## src/rtl/risc_core_mc.sv

```systemverilog
// risc_core_mc: multi-cycle 16-bit-encoded RISC core.
// One instruction per `step` strobe, fetched from an external synchronous ROM.
// FSM: FETCH -> WAIT (ROM latency) -> EXEC (decode/write/PC update) -> FETCH | HALT.
//
// Ports:
//   clk, reset      clock, asynchronous active-high reset
//   step            start next instruction (honoured only in FETCH)
//   imem_addr       ROM word address = pc[IMEM_AW:1]
//   imem_rdata      ROM data, valid one cycle after imem_addr
//   busy            instruction in flight (WAIT/EXEC)
//   halted          HALT executed; cleared only by reset
//   pc              program counter (byte address)
//   dbg_sel         debug register select
//   dbg_data        combinational read of regs[dbg_sel] (r0 reads 0)
//   retired         retired instruction count
//
// Optional feature macro: RISC_CORE_RETIRE_CNT_EN
//   defined   -> retired is a wrapping 32-bit count of EXEC cycles
//   undefined -> retired is tied to 0
module risc_core_mc #(
  parameter int unsigned DATA_W  = 16,
  parameter int unsigned IMEM_AW = 4,
  parameter int unsigned PC_W    = 16
) (
  input  logic               clk,
  input  logic               reset,
  input  logic               step,
  output logic [IMEM_AW-1:0] imem_addr,
  input  logic [15:0]        imem_rdata,
  output logic               busy,
  output logic               halted,
  output logic [PC_W-1:0]    pc,
  input  logic [2:0]         dbg_sel,
  output logic [DATA_W-1:0]  dbg_data,
  output logic [31:0]        retired
);

  localparam int unsigned NREG = 8;

  typedef enum logic [1:0] {
    S_FETCH,
    S_WAIT,
    S_EXEC,
    S_HALT
  } state_t;

  state_t              state_q;
  logic [15:0]         ir_q;
  logic [PC_W-1:0]     pc_q;
  logic [DATA_W-1:0]   regs_q [NREG];
  logic                busy_q;
  logic                halted_q;

  // Instruction fields
  logic [3:0]          op;
  logic [2:0]          rs_a;
  logic [2:0]          rt_a;
  logic [2:0]          rd_a;
  logic [2:0]          funct;
  logic [5:0]          imm6;
  logic [DATA_W-1:0]   rs_val;
  logic [DATA_W-1:0]   rt_val;
  logic [DATA_W-1:0]   imm_ext;
  logic [PC_W-1:0]     br_off;
  logic                is_halt;

  // Execute-stage next values
  logic [PC_W-1:0]     pc_d;
  logic                wr_en_d;
  logic [2:0]          wr_addr_d;
  logic [DATA_W-1:0]   wr_data_d;

  assign op      = ir_q[15:12];
  assign rs_a    = ir_q[11:9];
  assign rt_a    = ir_q[8:6];
  assign rd_a    = ir_q[5:3];
  assign funct   = ir_q[2:0];
  assign imm6    = ir_q[5:0];
  assign rs_val  = regs_q[rs_a];
  assign rt_val  = regs_q[rt_a];
  assign imm_ext = {{(DATA_W-6){imm6[5]}}, imm6};
  assign br_off  = {{(PC_W-6){imm6[5]}}, imm6};
  assign is_halt = (ir_q == 16'hFFFF);

  // Decode/execute: reads see pre-write register values
  always_comb begin
    pc_d      = pc_q + PC_W'(2);
    wr_en_d   = 1'b0;
    wr_addr_d = rd_a;
    wr_data_d = '0;
    if (is_halt) begin
      pc_d = pc_q;
    end else begin
      case (op)
        4'h1: begin
          wr_en_d = 1'b1;
          case (funct)
            3'd0:    wr_data_d = rs_val + rt_val;
            3'd1:    wr_data_d = rs_val - rt_val;
            3'd2:    wr_data_d = rs_val & rt_val;
            3'd3:    wr_data_d = rs_val | rt_val;
            3'd4:    wr_data_d = DATA_W'($signed(rs_val) < $signed(rt_val));
            3'd5:    wr_data_d = DATA_W'(rs_val < rt_val);
            default: wr_en_d   = 1'b0;
          endcase
        end
        4'h3: begin
          wr_en_d   = 1'b1;
          wr_addr_d = rt_a;
          wr_data_d = rs_val + imm_ext;
        end
        4'h4: if (rs_val == rt_val) pc_d = pc_q + PC_W'(2) + (br_off << 1);
        4'h5: if (rs_val != rt_val) pc_d = pc_q + PC_W'(2) + (br_off << 1);
        default: ;
      endcase
    end
  end

  // Control FSM and architectural state; async reset aborts any in-flight instruction
  always_ff @(posedge clk or posedge reset) begin
    if (reset) begin
      state_q  <= S_FETCH;
      ir_q     <= '0;
      pc_q     <= '0;
      busy_q   <= 1'b0;
      halted_q <= 1'b0;
      for (int i = 0; i < NREG; i++) regs_q[i] <= '0;
    end else begin
      case (state_q)
        S_FETCH: begin
          if (step) begin
            state_q <= S_WAIT;
            busy_q  <= 1'b1;
          end
        end
        S_WAIT: begin
          ir_q    <= imem_rdata;
          state_q <= S_EXEC;
        end
        S_EXEC: begin
          pc_q   <= pc_d;
          busy_q <= 1'b0;
          // r0 is hardwired to zero
          if (wr_en_d && (wr_addr_d != 3'd0)) regs_q[wr_addr_d] <= wr_data_d;
          if (is_halt) begin
            state_q  <= S_HALT;
            halted_q <= 1'b1;
          end else begin
            state_q  <= S_FETCH;
          end
        end
        S_HALT: state_q <= S_HALT;
      endcase
    end
  end

`ifdef RISC_CORE_RETIRE_CNT_EN
  logic [31:0] retired_q;

  // One retirement per EXEC cycle, HALT and NOPs included
  always_ff @(posedge clk or posedge reset) begin
    if (reset) begin
      retired_q <= '0;
    end else if (state_q == S_EXEC) begin
      retired_q <= retired_q + 32'd1;
    end
  end

  assign retired = retired_q;
`else
  assign retired = 32'd0;
`endif

  assign imem_addr = pc_q[IMEM_AW:1];
  assign busy      = busy_q;
  assign halted    = halted_q;
  assign pc        = pc_q;
  assign dbg_data  = regs_q[dbg_sel];

endmodule

```

## config.mk

```make
export PLATFORM = ihp-sg13g2
export DESIGN_NAME = risc_core_mc
export DESIGN_NICKNAME = d
export VERILOG_FILES = /design/src/rtl/risc_core_mc.sv
export SDC_FILE = /design/constraint.sdc
export NUM_CORES = 1
export LEC_CHECK = 0
export ABC_AREA = 1
export BUFFER_PORTS_ARGS = -buffer_cell sg13g2_buf_2
export CAP_MARGIN = 20
export CELL_PAD_IN_SITES_DETAIL_PLACEMENT = 0
export CELL_PAD_IN_SITES_GLOBAL_PLACEMENT = 2
export CORE_MARGIN = 17
export CORE_UTILIZATION = 25
export CTS_CLUSTER_SIZE = 5
export DETAILED_ROUTE_END_ITERATION = 10
export HOLD_SLACK_MARGIN = 0.02
export PLACE_DENSITY = 0.66
export SETUP_SLACK_MARGIN = 0.05
export SYNTH_ARGS = -nofsm -noshare
export SYNTH_HDL_FRONTEND = slang
export SYNTH_SLANG_ARGS = --single-unit
export TNS_END_PERCENT = 20
```

## constraint.sdc

```tcl
create_clock -name clk -period 4.1 [get_ports clk]
set_clock_uncertainty 0.15 [all_clocks]
set_input_delay 0.205 -clock clk [delete_from_list [all_inputs] [get_ports clk]]
set_output_delay 0.205 -clock clk [all_outputs]
set_load 0.03 [all_outputs]
```

==> results of run 1 <==
-- logic make-up after synthesis --
group	share of synthesized area, %
AND/OR/NAND/NOR	27.24
AO/OA/AOI/OAI	22.30
buffers and inverters	13.82
flip-flops	31.99
XOR/XNOR	2.450
multiplexers	2.176
other	0.03224
-- through the flow --
step | cells | utilization, % | cell area [sq um] | hold WS (ns)
detailed placement | 1953 | 25.53 | 22550 | 0.1319
finish | 2032 | 28.44 | 25120 | 0.1359
CTS | 2032 | 28.44 | 25120 | 0.1268
global placement | 1953 | 25.53 | 22550 | 0.1335
global route | 2032 | 28.44 | 25120 | 0.1359
floorplan | 1907 | - | 22750 | 0.1214
-- report_power, final --
part	internal [uW]	switching, uW
registers	2350	203
logic	1460	3080
clock network	1740	652
total	5550	3940
-- path summary, 6_finish.rpt --
| kind | slack [ns] | to | depth (start not counted) |
|---|---|---|---|
| worst max-delay path | 0.59 | regs_q[109]$_DFFE_PP0P_ | 30 |
| worst min-delay path | 0.14 | halted$_DFFE_PP0P_ | 1 |
| worst max register to register | 0.59 | regs_q[109]$_DFFE_PP0P_ | 30 |
| worst min register to register | 0.14 | halted$_DFFE_PP0P_ | 1 |
| max in group asynchronous | 2.62 | regs_q[68]$_DFFE_PP0P_ | 6 |
| min in group asynchronous | 0.16 | regs_q[61]$_DFFE_PP0P_ | 2 |
-- worst max-delay path, delay by kind of cell, from the launching register on --
family | cells | cell delay (ns)
buffers and inverters | 2 | 0.25
and+or+nand+nor | 23 | 1.79
DFF | 1 | 0.35
AOI/OAI and AO/OA | 5 | 0.79
-- synth_stat cells (23+ instances only) --
| library cell | count | area share (%) |
|---|---|---|
| inv_1 | 199 | 4.8 |
| buf_1 | 112 | 3.6 |
| o21ai_1 | 286 | 12 |
| nor2_1 | 159 | 5.1 |
| nand3_1 | 127 | 5.1 |
| mux2_1 | 27 | 2.2 |
| nand2_2 | 64 | 3.1 |
| a21oi_1 | 201 | 8.1 |
| xnor2_1 | 33 | 2.1 |
| nand2_1 | 298 | 9.6 |
| dfrbpq_1 | 147 | 32 |
| buf_2 | 23 | 0.93 |
-- final cells by class --
| cell class | instances | share of cell area [%] |
|---|---|---|
| Clock inverter | 13 | 0.2817 |
| Tie cell | 33 | 0.9535 |
| Timing Repair Buffer | 239 | 7.996 |
| Inverter | 208 | 4.702 |
| Multi-Input combinational cell | 1343 | 48.55 |
| Sequential cell | 147 | 28.67 |
| Clock buffer | 49 | 8.849 |
-- repair_timing --
item / 4_1_cts / 5_1_grt
gates resized for setup: 0 / 0
hold buffers: 17 / 0
hold endpoints to repair: 18 / 0
-- layer usage --
| metal | wire (um) | share of wire [%] |
|---|---|---|
| Metal3 | 29440 | 48 |
| Metal5 | 26 | 0.042 |
| Metal2 | 31010 | 50 |
| Metal4 | 1093 | 1.8 |
-- sequential cells by signal, indices dropped and copies added (netlist names) --
signal / count
regs_q: 112
busy: 1
pc: 15
ir_q: 16
state_q: 2
halted: 1
==> key figures, run 1 <==
Run status
  – Outcome: finished with violations
  – Failing checks: fanout limit

Cells and area
  – Area of the multi-input gates: around 12000 sq um
  – Ant. Diodes: 0
  – Ratio of cells with drive above 1 in the final layout: between 10% and 20%
  – Number of filler cells placed in the layout: 6201
  – Most common cell after layout, fill and taps aside: nand2_1
  – Area grow syn2layout: 11.56%
  – Final nets: ~2000
  – Reg area: 7201 sq um
  – Most frequent cells in the layout: nand2_1 (298), o21ai_1 (286), inv_1 (212)

Yosys
  – Mapped Avg Cell Area: roughly 12 sq um
  – Post-synth top flop: dfrbpq_1
  – Number of synthesized register bits: between 100 and 150
  – Post-Syn Instances: about 1900
  – Register area share after synthesis: approximately a third
  – Synth warn: 1
  – Cell Area, Synth: around 23000 sq um
  – Number of library cell types mapped by synthesis: 38

Drt
  – DRT iter0 DRCs: 544
  – Via Count: approximately 13000
  – Routed Antenna Nets: 0
  – Initial DRT Pass Iterations: 5
  – DR WL/cell: about 30 um
  – DRC: 0
  – Post-Route WL: 61.56 mm
  – Vias/cell: 6.173

STA
  – Final Hold Fails: 0
  – Fin crit period: between 3 and 4 ns
  – Final setup margin: roughly 0.59 ns
  – Max-fanout violation count: 1
  – Final setup vio count: 0
  – Rel. slew slack: between 60 and 70%
  – Slew Viols, Final: 0
  – Final period util: a little under nine tenths
  – Tightest Pin Transition: about 0.94 ns
  – Achievable frequency: 284.8 MHz
  – Setup_tns: 0 ns
  – RSZ-0062 raised after global routing: false

Clocking
  – CTS tree: done
  – CTS Buffer Depth: 3
  – Post-CTS setup buffer count: 0
  – Clock sinks: 147
  – Clock latency on the worst-skew pair: 0.31 ns
  – Clock transition at path regs: about 0.020 ns
  – Number of CTS-inserted buffers: 49
  – Number of H-tree levels: 5
  – CTS root buffer: buf_16

Power
  – Peak supply drop: between 15000 and 20000 uV
  – Leakage power figure: about 4.0 uW
  – Total power: 9490 uW
  – Pwr/cell area: roughly 380 nW/um^2

Place
  – Final GP Congestion: between 0.5 and 0.6
  – Port bufs: 58
  – Dpl hpwl: ~50 mm
  – Setup Slack @ Placement: ~0.56 ns

Setup path
  – CP max stage cell: o21ai_1
  – Largest stage delay, worst path: 0.38 ns
  – R2R Path Start: ir_q[11]$_DFFE_PP0P_
  – Worst Path Required: between 4 and 5 ns
  – Worst Path Class, Setup: register to register
  – Worst setup startpoint: ir_q[11]$_DFFE_PP0P_
  – Most used cell along the critical path: nand2_2
  – Crit end category: register
  – Max FO, Critical Path: 8
  – Data arrival time of the worst path: roughly 3.5 ns
  – Worst Setup Start Kind: register

Floorplan
  – Well tap count: 0
  – Row count: 78
  – Chip Width: ~330 um
  – Vert. Die Dim: between 300 and 400 um
  – Initial core utilization: between 20% and 30%
  – Die Footprint: around 110000 sq um
  – # IOs: just over 90
  – Core Box Area: between 80000 and 90000 sq um

Global route
  – GR Util Metal2: about 16%
  – Total Routing Usage GR: between 7 and 8%
  – Metal3 Resource Use GR: 12.60%
  – Gr ovfl total: 0
  – Metal4 Use GR: 0%
  – Global-route wire length before repair: between 90 and 100 mm
  – Initial antenna violation count: 0
  – Vias in the first global route: about 13000
  – Gr busiest metal: Metal2
  – Largest net degree at the start of global routing: 17

Flow run
  – Max cap viols: 0

Hold path
  – Worst min path class: register to register
  – Critical hold path startpoint: halted$_DFFE_PP0P_
No activity file was read; power rests on OpenSTA's default activity.
==> run 2, diff against run 1 <==
--- a/config.mk
+++ b/config.mk
@@ -5,7 +5,6 @@
 export SDC_FILE = /design/constraint.sdc
 export NUM_CORES = 1
 export LEC_CHECK = 0
-export ABC_AREA = 1
 export BUFFER_PORTS_ARGS = -buffer_cell sg13g2_buf_2
 export CAP_MARGIN = 20
 export CELL_PAD_IN_SITES_DETAIL_PLACEMENT = 0
@@ -15,7 +14,7 @@
 export CTS_CLUSTER_SIZE = 5
 export DETAILED_ROUTE_END_ITERATION = 10
 export HOLD_SLACK_MARGIN = 0.02
-export PLACE_DENSITY = 0.66
+export PLACE_DENSITY = 0.62
 export SETUP_SLACK_MARGIN = 0.05
 export SYNTH_ARGS = -nofsm -noshare
 export SYNTH_HDL_FRONTEND = slang
==> run 2 against run 1 <==
  * The run still ends with fanout limit unresolved
  * Utilization is 0.92 points lower
  * Sequential cell count unchanged
  * Clock power is essentially flat
  * Die area increased by 4.7%
  * Synthesized cell count fell by 15%
  * Via count down 7.3%
  * Synthesized area grew 5.2%
  * Maximum frequency down 4.1%
==> key figures, run 2 <==
Drt
  – Top Layer Used: Metal4
  – Metal4 wire len: 1.657 mm (+52%)
  – Vias/cell: 6.923 (+12%)
  – DRT iter0 DRCs: 667 (+23%)
  – Routed Antenna Nets: 0 (unchanged)
  – Routed wl Metal3: 30.05 mm (+2.1%)
  – Via Count: 11630 (-7.3%)
  – DR WL/cell: 37.00 um (+22%)
  – Post-Route WL: 62.16 mm (+0.96%)
  – Initial DRT Pass Iterations: 4 (-1)
  – Wire length on Metal2: 30.46 mm (-1.8%)
  – DRC: 0 (unchanged)

Cells and area
  – Most common cell after layout, fill and taps aside: nand2_1
  – Number of filler cells placed in the layout: 6304 (+1.7%)
  – Final nets: 1691 (-17%)
  – Ratio of cells with drive above 1 in the final layout: 8.036% (-2.2 points)
  – Largest reg by FF count: regs_q
  – Area grow syn2layout: 7.934%
  – Most frequent cells in the layout: nand2_1 (178), o21ai_1 (165), buf_1 (149)
  – Largest register FFs: 112 (unchanged)
  – Ant. Diodes: 0 (unchanged)
  – Non-Filler Instances: 1680 (-17%)

Clocking
  – Number of H-tree levels: 5 (unchanged)
  – # resized after CTS: 0 (unchanged)
  – CTS tree: done
  – Hold Buf Count CTS: 17 (unchanged)
  – Post-CTS setup buffer count: 0 (unchanged)
  – Clock transition at path regs: 0.02 ns (about the same)
  – Number of CTS-inserted buffers: 49 (unchanged)
  – Clock latency on the worst-skew pair: 0.31 ns (about the same)
  – CTS root buffer: buf_16
  – CTS Buffer Depth: 3 (unchanged)
  – Clock sinks: 147 (unchanged)

STA
  – Fin crit period: 3.660 ns (+0.1485 ns)
  – Final period util: 89.27% (+3.6 points)
  – Tightest Pin Transition: 0.8339 ns (-0.1094 ns)
  – Final Hold Fails: 0 (unchanged)
  – Setup_tns: 0 ns (unchanged)
  – RSZ-0062 raised after global routing: false
  – Achievable frequency: 273.2 MHz (-4.1%)
  – Rel. slew slack: 66.74% (+4.4 points)
  – Final setup vio count: 0 (unchanged)
  – Max-fanout violation count: 1 (unchanged)
  – Slew Viols, Final: 0 (unchanged)

Place
  – Port bufs: 58 (unchanged)
  – Placed insts: 1601 (-18%)
  – Final GP Congestion: 0.4624 (-9.3%)
  – Dpl hpwl: 49.93 mm (+0.30%)

Setup path
  – Worst Path Class, Setup: register to register
  – Register-to-Register Path Depth: 14 (-53%)
  – Critical path's top delay family: compound AO/OA/AOI/OAI gates
  – Crit-path cells: buf_1 -> buf_2 -> buf_1 -> mux2_1 -> mux4_1 -> or2_1 -> and2_1 -> nor3_1 -> a21oi_2 -> a221oi_1 -> xor2_1 -> a221oi_1 -> o21ai_1 -> mux2_1
  – CP max stage cell: a221oi_1
  – Reg2Reg Setup Slack: 0.44 ns (-0.15 ns)
  – Crit end category: register
  – R2R Path Start: ir_q[11]$_DFFE_PP0P_
  – Data arrival time of the worst path: 3.70 ns (+0.18 ns)
  – Max FO, Critical Path: 8 (unchanged)
  – Worst Setup Start Kind: register
  – Worst Path Required: 4.14 ns (+0.03 ns)
  – CP Buf/Inv Count: 3 (+1)
  – Largest stage delay, worst path: 0.44 ns (+0.06 ns)
  – FF-to-FF End: regs_q[29]$_DFFE_PP0P_

Hold path
  – Worst min path class: register to register
  – Hold endpoint: halted$_DFFE_PP0P_
  – Critical hold path startpoint: halted$_DFFE_PP0P_
  – Hold Path Stages: 1 (unchanged)

Run status
  – Outcome: finished with violations
  – Failing checks: fanout limit

Yosys
  – Mapped Avg Cell Area: 14.79 sq um (+23%)
  – Number of library cell types mapped by synthesis: 39 (+2.6%)
  – Number of synthesized register bits: 147 (unchanged)
  – Post-synth top flop: dfrbpq_1
  – Top post-synthesis cells by area: dfrbpq_1 (30%), mux2_1 (11%), mux4_1 (7.1%)
  – Synth top area share: 30.40% (-1.6 points)
  – Cell Area, Synth: 23690 sq um (+5.2%)
  – Synth warn: 1 (unchanged)
  – Most frequent cell after synthesis: nand2_1
  – Synth cell count leaders: nand2_1 (178), o21ai_1 (165), buf_1 (157)
  – Yosys top cell by area: dfrbpq_1
  – Register area share after synthesis: 30.40% (-1.6 points)
  – Post-Syn Instances: 1602 (-15%)

Power
  – Int Pwr: 5793 uW (+4.4%)
  – Net Sw Frac: 36.23% (-5.2 points)
  – Flop pwr share: 29.8% (+2.9 points)
  – Power share of the clock group: 26.3% (+1.1 points)
  – Peak supply drop: 6583 uV (-58%)
  – Sw Pwr: 3294 uW (-16%)
  – Combinational Power Share: 43.9% (-4.0 points)
  – Leakage power figure: 4.339 uW (+7.4%)
  – Pwr/cell area: 355.6 nW/um^2 (-5.9%)

Flow run
  – Max cap viols: 0 (unchanged)

Floorplan
  – Chip Width: 341.8 um (+2.3%)
  – Core Box Area: 92900 sq um (+5.2%)
  – Die Footprint: 116900 sq um (+4.7%)
  – Well tap count: 0 (unchanged)
  – Initial core utilization: 25.50% (about the same)
  – Vert. Die Dim: 341.8 um (+2.3%)
  – Row count: 80 (+2.6%)
  – # IOs: 92 (unchanged)

Global route
  – Largest net degree at the start of global routing: 17 (unchanged)
  – Total Routing Usage GR: 6.931% (-0.23 points)
  – Global-route wire length before repair: 92.42 mm (+0.88%)
  – Vias in the first global route: 12240 (-3.0%)
  – Gr ovfl total: 0 (unchanged)
  – Initial antenna violation count: 0 (unchanged)
==> run 2: changes by cell type in the layout (fill, tap and decap cells not counted), sizes merged, moves of 14 or more <==
cell,change
nor4,+14
nand3,-93
nand2,-183
inv,-154
mux4,+44
a21oi,-105
mux2,+116
a221oi,+49
nor2,-66
and2,+33
o21ai,-121
nor3,+16
or2,+26
==> run 2: stage by stage <==
step / area, sq um / hold slack, ns / worst slack [ns] / total power, uW / util, %
2_1_floorplan: 23920 / 0.1296 / 1.031 / 6064 / -
3_3_place_gp: 23000 / 0.1285 / 0.4429 / 6699 / 24.76
3_5_place_dp: 23000 / 0.1371 / 0.4591 / 6690 / 24.76
4_1_cts: 25570 / 0.1437 / 0.4416 / 9112 / 27.53
5_1_grt: 25570 / 0.1585 / 0.1319 / 9611 / 27.53
6_report: 25570 / 0.1432 / 0.4400 / 9092 / 27.53
==> run 2: area by class of cell <==
cell class | instances | area [sq um] | share of cell area [%]
multi-input cells | 1149 | 13540 | 52.96
flip-flops and latches | 147 | 7201 | 28.16
clock buffers | 49 | 2223 | 8.692
repair buffers | 235 | 1996 | 7.805
inverters | 54 | 297.6 | 1.164
tie cells | 33 | 239.5 | 0.9366
clock inverters | 13 | 70.76 | 0.2767
==> run 2: cells by family after synthesis <==
kind of cell	count (synthesis)	synth area share [%]
AND/OR/NAND/NOR	540	19.81
AO/OA/AOI/OAI	367	15.94
buffers and inverters	305	12.41
multiplexers	187	18.04
flip-flops	147	30.40
XOR/XNOR	55	3.370
other	1	0.03064
==> run 2: worst max-delay path by stage <==
stage                          from                       to  slack [ns]  depth (start not counted)
3_5_place_dp    ir_q[8]$_DFFE_PP0P_        pc[4]$_DFFE_PP0P_        0.46                         17
3_3_place_gp    ir_q[8]$_DFFE_PP0P_  regs_q[106]$_DFFE_PP0P_        0.44                         15
4_1_cts         ir_q[8]$_DFFE_PP0P_        pc[3]$_DFFE_PP0P_        0.44                         16
6_report       ir_q[11]$_DFFE_PP0P_   regs_q[29]$_DFFE_PP0P_        0.44                         14
5_1_grt         ir_q[8]$_DFFE_PP0P_   regs_q[74]$_DFFE_PP0P_        0.13                         15
2_1_floorplan                 reset         busy$_DFFE_PP0P_        1.03                          1
==> run 2: power groups by stage <==
stage	Combinational [uW]	Sequential (uW)	Clock, uW
floorplan	3480	2580	0
global placement	3980	2720	0
detailed placement	3970	2720	0
CTS	3990	2710	2410
global route	4360	2750	2490
finish	3990	2710	2390
==> run 2: routing by layer <==
| metal | up-vias | GRT usage, % |
|---|---|---|
| Metal4 | 0 | 0.1227 |
| Metal5 | - | 0 |
| Metal1 | 5811 | - |
| Metal3 | 217 | 12.07 |
| Metal2 | 5602 | 15.87 |
==> run 3, diff against run 2 <==
--- a/config.mk
+++ b/config.mk
@@ -11,6 +11,7 @@
 export CELL_PAD_IN_SITES_GLOBAL_PLACEMENT = 2
 export CORE_MARGIN = 17
 export CORE_UTILIZATION = 25
+export CTS_CLUSTER_DIAMETER = 120
 export CTS_CLUSTER_SIZE = 5
 export DETAILED_ROUTE_END_ITERATION = 10
 export HOLD_SLACK_MARGIN = 0.02
==> constraint.sdc (replaced) <==
create_clock -name clk -period 4.1 [get_ports clk]
set_clock_uncertainty 0.15 [all_clocks]
set_input_delay 0.82 -clock clk [delete_from_list [all_inputs] [get_ports clk]]
set_output_delay 0.82 -clock clk [all_outputs]
set_load 0.03 [all_outputs]
==> run 3 against run 2 <==
  * The run still ends with fanout limit unresolved
  * Power decreased by 0.51%
  * Die area unchanged
  * Worst setup slack improved by 0.076 ns
  * Cell area is 0.92% lower
  * Largest cell class unchanged
  * Register-to-register slack improved by 0.08 ns
  * First-iteration DRC count is 5.2% lower
  * Clock power about the same
  * Sequential cell count unchanged
  * Sequential power about the same
  * Utilization fell by 0.25 points
==> key figures, run 3 (synthesized netlist as in run 2, its figures left out) <==
Floorplan
  – Core Box Area: 92900 sq um (unchanged)
  – Row count: 80 (unchanged)
  – Die Footprint: 116900 sq um (unchanged)
  – # IOs: 92 (unchanged)
  – Initial core utilization: 25.50% (unchanged)
  – Vert. Die Dim: 341.8 um (unchanged)
  – Well tap count: 0 (unchanged)
  – Chip Width: 341.8 um (unchanged)

STA
  – Setup_tns: 0 ns (unchanged)
  – Tightest Pin Transition: 0.7917 ns (-0.04221 ns)
  – Achievable frequency: 279.0 MHz (+2.1%)
  – Fin crit period: 3.584 ns (-0.07558 ns)
  – RSZ-0062 raised after global routing: false
  – Final Hold Fails: 0 (unchanged)
  – Slew Viols, Final: 0 (unchanged)
  – Final period util: 87.43% (-1.8 points)
  – Final setup vio count: 0 (unchanged)
  – Max-fanout violation count: 1 (unchanged)
  – Rel. slew slack: 68.43% (+1.7 points)

Drt
  – Routed Antenna Nets: 0 (unchanged)
  – Post-Route WL: 61.40 mm (-1.2%)
  – DRT iter0 DRCs: 632 (-5.2%)
  – Vias/cell: 6.922 (about the same)
  – DR WL/cell: 36.81 um (-0.52%)
  – Via Count: 11550 (-0.72%)
  – Initial DRT Pass Iterations: 4 (unchanged)
  – DRC: 0 (unchanged)

Clocking
  – CTS tree: done
  – Clock sinks: 147 (unchanged)
  – Hold Buf Count CTS: 0 (-17)
  – Post-CTS setup buffer count: 0 (unchanged)
  – Number of CTS-inserted buffers: 49 (unchanged)
  – Clock latency on the worst-skew pair: 0.31 ns (about the same)
  – Number of H-tree levels: 5 (unchanged)
  – CTS root buffer: buf_16
  – CTS Buffer Depth: 3 (unchanged)
  – Clock transition at path regs: 0.02 ns (about the same)
  – # resized after CTS: 0 (unchanged)

Power
  – Peak supply drop: 4243 uV (-36%)
  – Leakage power figure: 4.337 uW (about the same)
  – Pwr/cell area: 357.0 nW/um^2 (+0.41%)

Setup path
  – Worst setup path end: pc[3]$_DFFE_PP0P_
  – Data arrival time of the worst path: 3.60 ns (-0.10 ns)
  – FF-to-FF End: pc[3]$_DFFE_PP0P_
  – R2R Path Start: ir_q[8]$_DFFE_PP0P_
  – Reg2Reg Setup Slack: 0.52 ns (+0.08 ns)
  – Worst Path Required: 4.11 ns (-0.03 ns)
  – Max FO, Critical Path: 8 (unchanged)
  – Worst Setup Start Kind: register
  – Worst setup startpoint: ir_q[8]$_DFFE_PP0P_
  – Worst Path Class, Setup: register to register
  – Register-to-Register Path Depth: 16 (+2)
  – Crit end category: register

Cells and area
  – Final nets: 1679 (-0.71%)
  – Area grow syn2layout: 6.947%
  – Ratio of cells with drive above 1 in the final layout: 7.854% (-0.18 points)
  – Largest reg by FF count: regs_q
  – Largest register FFs: 112 (unchanged)
  – Ant. Diodes: 0 (unchanged)
  – Final Util: 27.27% (-0.25 points)
  – Most frequent cells in the layout: nand2_1 (178), o21ai_1 (165), buf_1 (158)
  – Most common cell after layout, fill and taps aside: nand2_1

Run status
  – Failing checks: fanout limit
  – Outcome: finished with violations

Global route
  – Total Routing Usage GR: 6.786% (-0.14 points)
  – Largest net degree at the start of global routing: 17 (unchanged)
  – Initial antenna violation count: 0 (unchanged)
  – Vias in the first global route: 12020 (-1.8%)
  – Global-route wire length before repair: 90.69 mm (-1.9%)
  – Gr ovfl total: 0 (unchanged)

Hold path
  – Hold Path Stages: 1 (unchanged)
  – Worst min path class: register to register

Place
  – Port bufs: 58 (unchanged)
  – Final GP Congestion: 0.4729 (+2.3%)
  – Dpl hpwl: 49.82 mm (-0.21%)

Flow run
  – Max cap viols: 0 (unchanged)
[run 3: area by class of cell]
class                      count  area, sq um
fill                        6361        67560
multi-input combinational   1149        13540
sequential                   147         7201
clock buffer                  49         2223
timing repair buffer         223         1762
inverter                      54        297.6
tie                           33        239.5
clock inverter                13        70.76
[run 3: worst min path at each step]
stage	start	end	slack, ns
2_1_floorplan	regs_q[52]$_DFFE_PP0P_	regs_q[52]$_DFFE_PP0P_	0.13
3_3_place_gp	halted$_DFFE_PP0P_	halted$_DFFE_PP0P_	0.13
3_5_place_dp	halted$_DFFE_PP0P_	halted$_DFFE_PP0P_	0.13
4_1_cts	halted$_DFFE_PP0P_	halted$_DFFE_PP0P_	0.13
5_1_grt	halted$_DFFE_PP0P_	halted$_DFFE_PP0P_	0.15
6_report	halted$_DFFE_PP0P_	halted$_DFFE_PP0P_	0.13
[run 3: report_power, final]
part / switching, uW / internal (uW) / total (uW)
Clock: 626 / 1740 / 2370
Sequential: 296 / 2400 / 2690
Combinational: 2330 / 1660 / 3990
Total: 3250 / 5790 / 9050
[run 3: metal layers]
metal	GRT usage, %	wire [um]	up-vias
Metal5	0	0	-
Metal1	-	-	5795
Metal4	0.1372	1385	0
Metal2	15.51	30580	5565
Metal3	11.83	29430	186
[run 3: metrics by stage]
| stage | worst slack [ns] | cells | total power [uW] | cell area, sq um | hold WS, ns |
|---|---|---|---|---|---|
| after floorplan | 0.4161 | 1634 | 6064 | 23920 | 0.1296 |
| after global placement | 0.5493 | 1606 | 6695 | 23040 | 0.1257 |
| after detailed placement | 0.4955 | 1606 | 6688 | 23040 | 0.1274 |
| after CTS | 0.4291 | 1668 | 9078 | 25340 | 0.1340 |
| after global routing | 0.1169 | 1668 | 9567 | 25340 | 0.1513 |
| final | 0.5155 | 1668 | 9046 | 25340 | 0.1303 |
[run 3: worst max-delay path, cell delays in order (launching register included)]
cell and delay, ns:
dfrbpq_1 0.23, buf_2 0.18, buf_1 0.21, buf_1 0.28, mux4_1 0.29, nor2_1 0.06, a21o_1 0.15, xnor2_1 0.19
nand4_1 0.35, nor4_2 0.22, xnor2_1 0.12, nor4_2 0.30, buf_1 0.22, buf_2 0.15, buf_1 0.11, mux2_1 0.17
a22oi_1 0.07
